## src/rtl/fetch_operand_if.sv

```systemverilog
// fetch_operand_if: bundles the instruction-memory port, the register-file
// writeback port and the instruction/operand output handshake of
// fetch_operand.
//
// Handshake: on the output side a transfer happens on a rising clk edge where
// out_valid=1 and out_ready=1. out_instr/out_gr1 hold while out_valid=1 and
// out_ready=0 (apart from the writeback coherence update of out_gr1).
// out_ready is don't-care while out_valid=0. On the memory side imem_req is
// high for as long as a fetch is outstanding. imem_ack=1 completes that fetch
// with imem_rdata in the same cycle.
//
//   master : the fetch_operand side (drives imem_req/imem_addr, out_*)
//   slave  : the environment side (memory, writeback path, ALU)
interface fetch_operand_if;
  logic        imem_req;
  logic [31:0] imem_addr;
  logic        imem_ack;
  logic [31:0] imem_rdata;
  logic        wb_en;
  logic [4:0]  wb_addr;
  logic [31:0] wb_data;
  logic [31:0] out_instr;
  logic [31:0] out_gr1;
  logic        out_valid;
  logic        out_ready;

  modport master (
    output imem_req, imem_addr,
    input  imem_ack, imem_rdata,
    input  wb_en, wb_addr, wb_data,
    output out_instr, out_gr1, out_valid,
    input  out_ready
  );

  modport slave (
    input  imem_req, imem_addr,
    output imem_ack, imem_rdata,
    output wb_en, wb_addr, wb_data,
    input  out_instr, out_gr1, out_valid,
    output out_ready
  );
endinterface

```

## src/rtl/fetch_operand.sv

```systemverilog
// fetch_operand: fetches 32-bit instructions over a request/acknowledge
// memory port. It reads the source operand RF[instr[20:16]] from an internal
// 32x32 register file and presents {instr, operand} as a registered pair
// with a valid/ready handshake.
//
// Ports:
//   clk        rising-edge clock
//   rst        asynchronous active-high reset
//   bus        fetch_operand_if.master (imem_*, wb_*, out_*)
//   state_dbg  current FSM state (0=RST_S, 1=FETCH, 2=HOLD)
module fetch_operand #(
  parameter logic [31:0] RESET_PC = 32'h0000_0000
) (
  input  logic                   clk,
  input  logic                   rst,
  fetch_operand_if.master        bus,
  output logic [1:0]             state_dbg
);

  typedef enum logic [1:0] {
    RST_S = 2'd0,
    FETCH = 2'd1,
    HOLD  = 2'd2
  } state_t;

  state_t      state;
  logic [31:0] pc;
  logic [31:0] instr_q;
  logic [31:0] gr1_q;
  logic [31:0] rf [0:31];

  logic [4:0]  fetch_rt;
  logic [31:0] fetch_opnd;
  logic        wb_hits_held_rt;

  // Operand for the instruction arriving this cycle. A write to the same
  // register on this edge is forwarded so the captured operand is never one
  // write behind. Index 0 always reads as zero.
  always_comb begin
    fetch_rt   = bus.imem_rdata[20:16];
    fetch_opnd = rf[fetch_rt];
    if (fetch_rt == 5'd0) begin
      fetch_opnd = '0;
    end else if (bus.wb_en && (bus.wb_addr == fetch_rt)) begin
      fetch_opnd = bus.wb_data;
    end
  end

  // A writeback to the register the held instruction reads refreshes the
  // held operand while the pair waits for the consumer.
  assign wb_hits_held_rt = bus.wb_en && (bus.wb_addr != 5'd0) &&
                           (bus.wb_addr == instr_q[20:16]);

  always_ff @(posedge clk or posedge rst) begin
    if (rst) begin
      state   <= RST_S;
      pc      <= RESET_PC;
      instr_q <= '0;
      gr1_q   <= '0;
      for (int i = 0; i < 32; i++) begin
        rf[i] <= '0;
      end
    end else begin
      if (bus.wb_en && (bus.wb_addr != 5'd0)) begin
        rf[bus.wb_addr] <= bus.wb_data;
      end

      case (state)
        RST_S: begin
          state <= FETCH;
        end
        FETCH: begin
          if (bus.imem_ack) begin
            instr_q <= bus.imem_rdata;
            gr1_q   <= fetch_opnd;
            pc      <= pc + 32'd4;
            state   <= HOLD;
          end
        end
        HOLD: begin
          // On a transfer edge the pair leaves with its pre-edge operand.
          if (bus.out_ready) begin
            state <= FETCH;
          end else if (wb_hits_held_rt) begin
            gr1_q <= bus.wb_data;
          end
        end
        default: begin
          state <= RST_S;
        end
      endcase
    end
  end

  assign bus.imem_req  = (state == FETCH);
  assign bus.imem_addr = pc;
  assign bus.out_valid = (state == HOLD);
  assign bus.out_instr = instr_q;
  assign bus.out_gr1   = gr1_q;
  assign state_dbg     = state;

endmodule

```

## src/flat_wrapper.sv

```systemverilog
// flat-port wrapper written by rule: the top's interface ports become plain ports
module fetch_operand_flat 
#(
  parameter logic [31:0] RESET_PC = 32'h0000_0000
)
  (clk, rst, state_dbg, bus_imem_req, bus_imem_addr, bus_imem_ack, bus_imem_rdata, bus_wb_en, bus_wb_addr, bus_wb_data, bus_out_instr, bus_out_gr1, bus_out_valid, bus_out_ready);
  fetch_operand_if bus_i ();
  input  logic clk;
  input  logic rst;
  output logic [1:0] state_dbg;
  output wire logic [$bits(bus_i.imem_req)-1:0] bus_imem_req;
  output wire logic [$bits(bus_i.imem_addr)-1:0] bus_imem_addr;
  input wire logic [$bits(bus_i.imem_ack)-1:0] bus_imem_ack;
  input wire logic [$bits(bus_i.imem_rdata)-1:0] bus_imem_rdata;
  input wire logic [$bits(bus_i.wb_en)-1:0] bus_wb_en;
  input wire logic [$bits(bus_i.wb_addr)-1:0] bus_wb_addr;
  input wire logic [$bits(bus_i.wb_data)-1:0] bus_wb_data;
  output wire logic [$bits(bus_i.out_instr)-1:0] bus_out_instr;
  output wire logic [$bits(bus_i.out_gr1)-1:0] bus_out_gr1;
  output wire logic [$bits(bus_i.out_valid)-1:0] bus_out_valid;
  input wire logic [$bits(bus_i.out_ready)-1:0] bus_out_ready;
  assign bus_imem_req = bus_i.imem_req;
  assign bus_imem_addr = bus_i.imem_addr;
  assign bus_i.imem_ack = bus_imem_ack;
  assign bus_i.imem_rdata = bus_imem_rdata;
  assign bus_i.wb_en = bus_wb_en;
  assign bus_i.wb_addr = bus_wb_addr;
  assign bus_i.wb_data = bus_wb_data;
  assign bus_out_instr = bus_i.out_instr;
  assign bus_out_gr1 = bus_i.out_gr1;
  assign bus_out_valid = bus_i.out_valid;
  assign bus_i.out_ready = bus_out_ready;
  fetch_operand #(.RESET_PC(RESET_PC)) u_core (.clk(clk), .rst(rst), .bus(bus_i), .state_dbg(state_dbg));
endmodule
```

## config.mk

```make
export PLATFORM = asap7
export DESIGN_NAME = fetch_operand_flat
export DESIGN_NICKNAME = d
export VERILOG_FILES = /design/src/rtl/fetch_operand_if.sv /design/src/rtl/fetch_operand.sv /design/src/flat_wrapper.sv
export SDC_FILE = /design/constraint.sdc
export NUM_CORES = 2
export LEC_CHECK = 0
export ABC_AREA = 1
export BUFFER_PORTS_ARGS = -buffer_cell BUFx2_ASAP7_75t_R
export CORE_MARGIN = 1
export CORE_UTILIZATION = 63
export CORNER = WC
export CTS_CLUSTER_DIAMETER = 10
export CTS_CLUSTER_SIZE = 16
export DETAILED_ROUTE_END_ITERATION = 16
export GPL_TIMING_DRIVEN = 0
export PLACE_DENSITY = 0.83
export SYNTH_ARGS = -nofsm -noshare
export SYNTH_HDL_FRONTEND = slang
export SYNTH_SLANG_ARGS = --single-unit
export TNS_END_PERCENT = 5
```

## constraint.sdc

```tcl
# times in ps, capacitances in fF
create_clock -name clk -period 7200 [get_ports clk]
set_clock_uncertainty 5 [all_clocks]
set_input_delay 360 -clock clk [delete_from_list [all_inputs] [get_ports clk]]
set_output_delay 360 -clock clk [all_outputs]
set_load 5 [all_outputs]
```

==> results_dict.tcl <==
set metrics [dict create \
    status "completed" \
    fin_util_pct 71.2 \
    cts_max_path_buffers 3 \
    grt_usage_pct 20.5 \
    coreArea_sq_um 1380 \
    max_freq_mhz 1020 \
    worst_pin_slew_ps 226 \
    cp_data_required_time_ps 6835 \
    post-place-cells 7871 \
    viasPerCell 8.29 \
    htree_levels 3 \
    worst_r2r_endpoint "u_core.bus.out_gr1[10]" \
    place_ws_ps 6282 \
    ys_seq_elements 1088 \
    critPathCapture "bus_out_valid" \
    grt_setup_unrepaired "no" \
    fin_crit_ps 981 \
    portBuffers 144 \
    syn-mean-instance-area_sq_um 0.140 \
    grt_pass1_wl_um 37400 \
    numCtsBuffers 78 \
    hp-class "register to register" \
    ir_drop_mv 0.370 \
    cp_data_arrival_time_ps 616 \
    fin_ws_ps 6219 \
    synth_cell_types 34 \
    finalMaxSlewViolations 0 \
    max_cap_violations 0 \
    final-setup-viol-count 0 \
    hpwlAfterDp_um 20400 \
    yosysWarnings 1 \
    fin_area_sq_um 981 \
    cts.repair.resized 0 \
    finalNonFillerCells 7955 \
    wire_per_inst_um 3.37 \
    drt_pre_antenna_iters 4 \
    p_per_area_nw_per_um2 443 \
    slew_headroom_pct 29.4 \
    cts_sinks 1088 \
    cp-end-kind "primary output" \
    area_delta_synth_final_pct 11.9 \
    path_clk_slew_ps 20 \
    period_share_pct 13.6 \
    place_congestion 0.662 \
    startpoint "u_core.state_dbg[1]" \
    die_area_sq_um 1550 \
    r2r_start "u_core.state_dbg[0]" \
    grt_pass1_vias 57000 \
    postSynthCellCount 6263 \
    cp_max_fo 10 \
    nNetsFinal 7682 \
    routed-via-count 65900 \
    cts_tree "done" \
    n_antenna_cell 0 \
    start_kind "register" \
    layout-drive-gt1-share_pct 14.9 \
    die_x_um 39.3 \
    num_rows 137 \
    whs_ps 83.7 \
    power.leakage_nw 8680 \
    initial_core_util_pct 63.6 \
    postCtsSetupBuffers 0 \
    r2r_slack_ps 6546 \
    yosysSeqAreaShare_pct 47.0 \
    ioPinCount 174 \
    clock_latency_ps 157 \
    grt-ovfl-total 0 \
    die_h_um 39.3 \
    drcViolationCount 0 \
    wl_um 26800 \
    grt_max_degree 42 \
    critical_path_class "register to primary output" \
    cts-root-buf "BUFx8" \
    final_hold_viol_count 0 \
    synth_area_sq_um 877 \
    rr_worst_depth 7 \
    dpl_cell_area_sq_um 956 \
    drtAntennaViolNets 0 \
    cts_hold_buffers 0 \
    drtIter0Drc 1956 \
]
==> stage by stage <==
step,setup TNS (ps),power (W)
global route,0,0.000443
floorplan,0,0.000308
global placement,-15915,0.000333
CTS,0,0.000431
finish,0,0.000434
detailed placement,0,0.000326
==> flip-flops by register name, summed over array words and instances, names as in the netlist <==
register	flops
u_core.bus.imem_addr	30
u_core.bus.out_gr1	32
u_core.state_dbg	2
u_core.bus.out_instr	32
u_core.rf	992
==> layer usage <==
layer	vias up	track usage [%]	routed length, um
M6	8	0.184	116
M4	791	11.3	5750
M3	7513	42.2	13100
M2	36100	43.2	6850
M1	21500	-	-
M5	70	4.63	982
M7	-	0.0397	10
==> critical path, cell delays in order (launching register included) <==
cell	delay, ps
DFFASRHQNx1	92
INVx1	35
NAND2x1	50
INVx1	115
BUFx2	101
BUFx2	63
==> worst min path at each step <==
stage | to | depth (start not counted) | slack [ps] | start
after floorplan | u_core.rf[702] | 1 | 78 | u_core.rf[702]
after global placement | u_core.rf[382] | 1 | 80 | u_core.rf[382]
after detailed placement | u_core.rf[574] | 1 | 83 | u_core.rf[574]
after CTS | u_core.rf[574] | 1 | 83 | u_core.rf[574]
after global routing | u_core.rf[478] | 1 | 85 | u_core.rf[478]
final | u_core.rf[382] | 1 | 84 | u_core.rf[382]
==> report_power, final <==
group | switching, W | internal [W] | leakage (nW)
Combinational | 0.0000795 | 0.0000543 | 5520
Sequential | 0.0000197 | 0.000165 | 2610
Clock | 0.0000496 | 0.0000574 | 547
==> final cells by class <==
cell class              instances  area [sq um]
flip-flops and latches       1088           412
fillers                      6923           397
multi-input cells            4007           397
tie cells                    1090          47.7
plain buffers                 492          38.0
inverters                     674          29.7
clock buffers                  83          24.9
repair buffers                177          21.0
well taps                     343          10.0
clock inverters                 1         0.350
==> layout by cell type, fill, tap and decap left out, types with 60 or more instances in the layout <==
| cell type | count |
|---|---|
| NOR2x1 | 1261 |
| DFFASRHQNx1 | 1088 |
| TIEHIx1 | 1088 |
| AO21x1 | 903 |
| INVx1 | 665 |
| BUFx2 | 556 |
| OAI21x1 | 407 |
| NAND2x1 | 394 |
| AOI21x1 | 384 |
| OA21x2 | 255 |
| NAND3x1 | 205 |
| BUFx16f | 104 |
| BUFx3 | 60 |
==> synthesized netlist by cell type <==
cell	n	area [sq um]
AO21x2	26	2.65
OR3x1	36	3.15
OR4x1	2	0.204
INVx1	666	29.1
XOR2x2	25	4.01
AND3x1	35	3.06
BUFx12f	2	0.525
OA21x2	255	26.0
INVx4	2	0.175
BUFx6f	4	0.583
BUFx3	60	5.25
OAI21x1	407	47.5
TIEHIx1	1	0.0437
NAND2x1	394	34.5
XNOR2x2	10	1.60
AOI21x1	384	44.8
TIELOx1	1	0.0437
AND2x2	35	3.06
BUFx4f	4	0.467
AO22x1	1	0.131
BUFx4	7	0.714
AND4x1	4	0.408
AND2x4	1	0.146
BUFx2	411	30.0
OR5x1	1	0.117
NAND2x2	14	2.04
NOR3x1	3	0.481
NOR2x2	5	0.729
NAND3x1	205	32.9
NOR2x1	1261	110
DFFASRHQNx1	1088	412
BUFx5	4	0.467
INVx2	6	0.350
AO21x1	903	79.0
==> kinds of logic (layout without fill, tap and decap cells) <==
family	after synthesis	after routing	share of synthesized area [%]
buffers and inverters	1166	1427	7.71
other	2	1090	0.00998
AND/OR/NAND/NOR	1996	1996	21.8
flip-flops	1088	1088	47.0
XOR/XNOR	35	35	0.640
AO/OA/AOI/OAI	1976	1976	22.8
(Power assumes the default switching activity.)
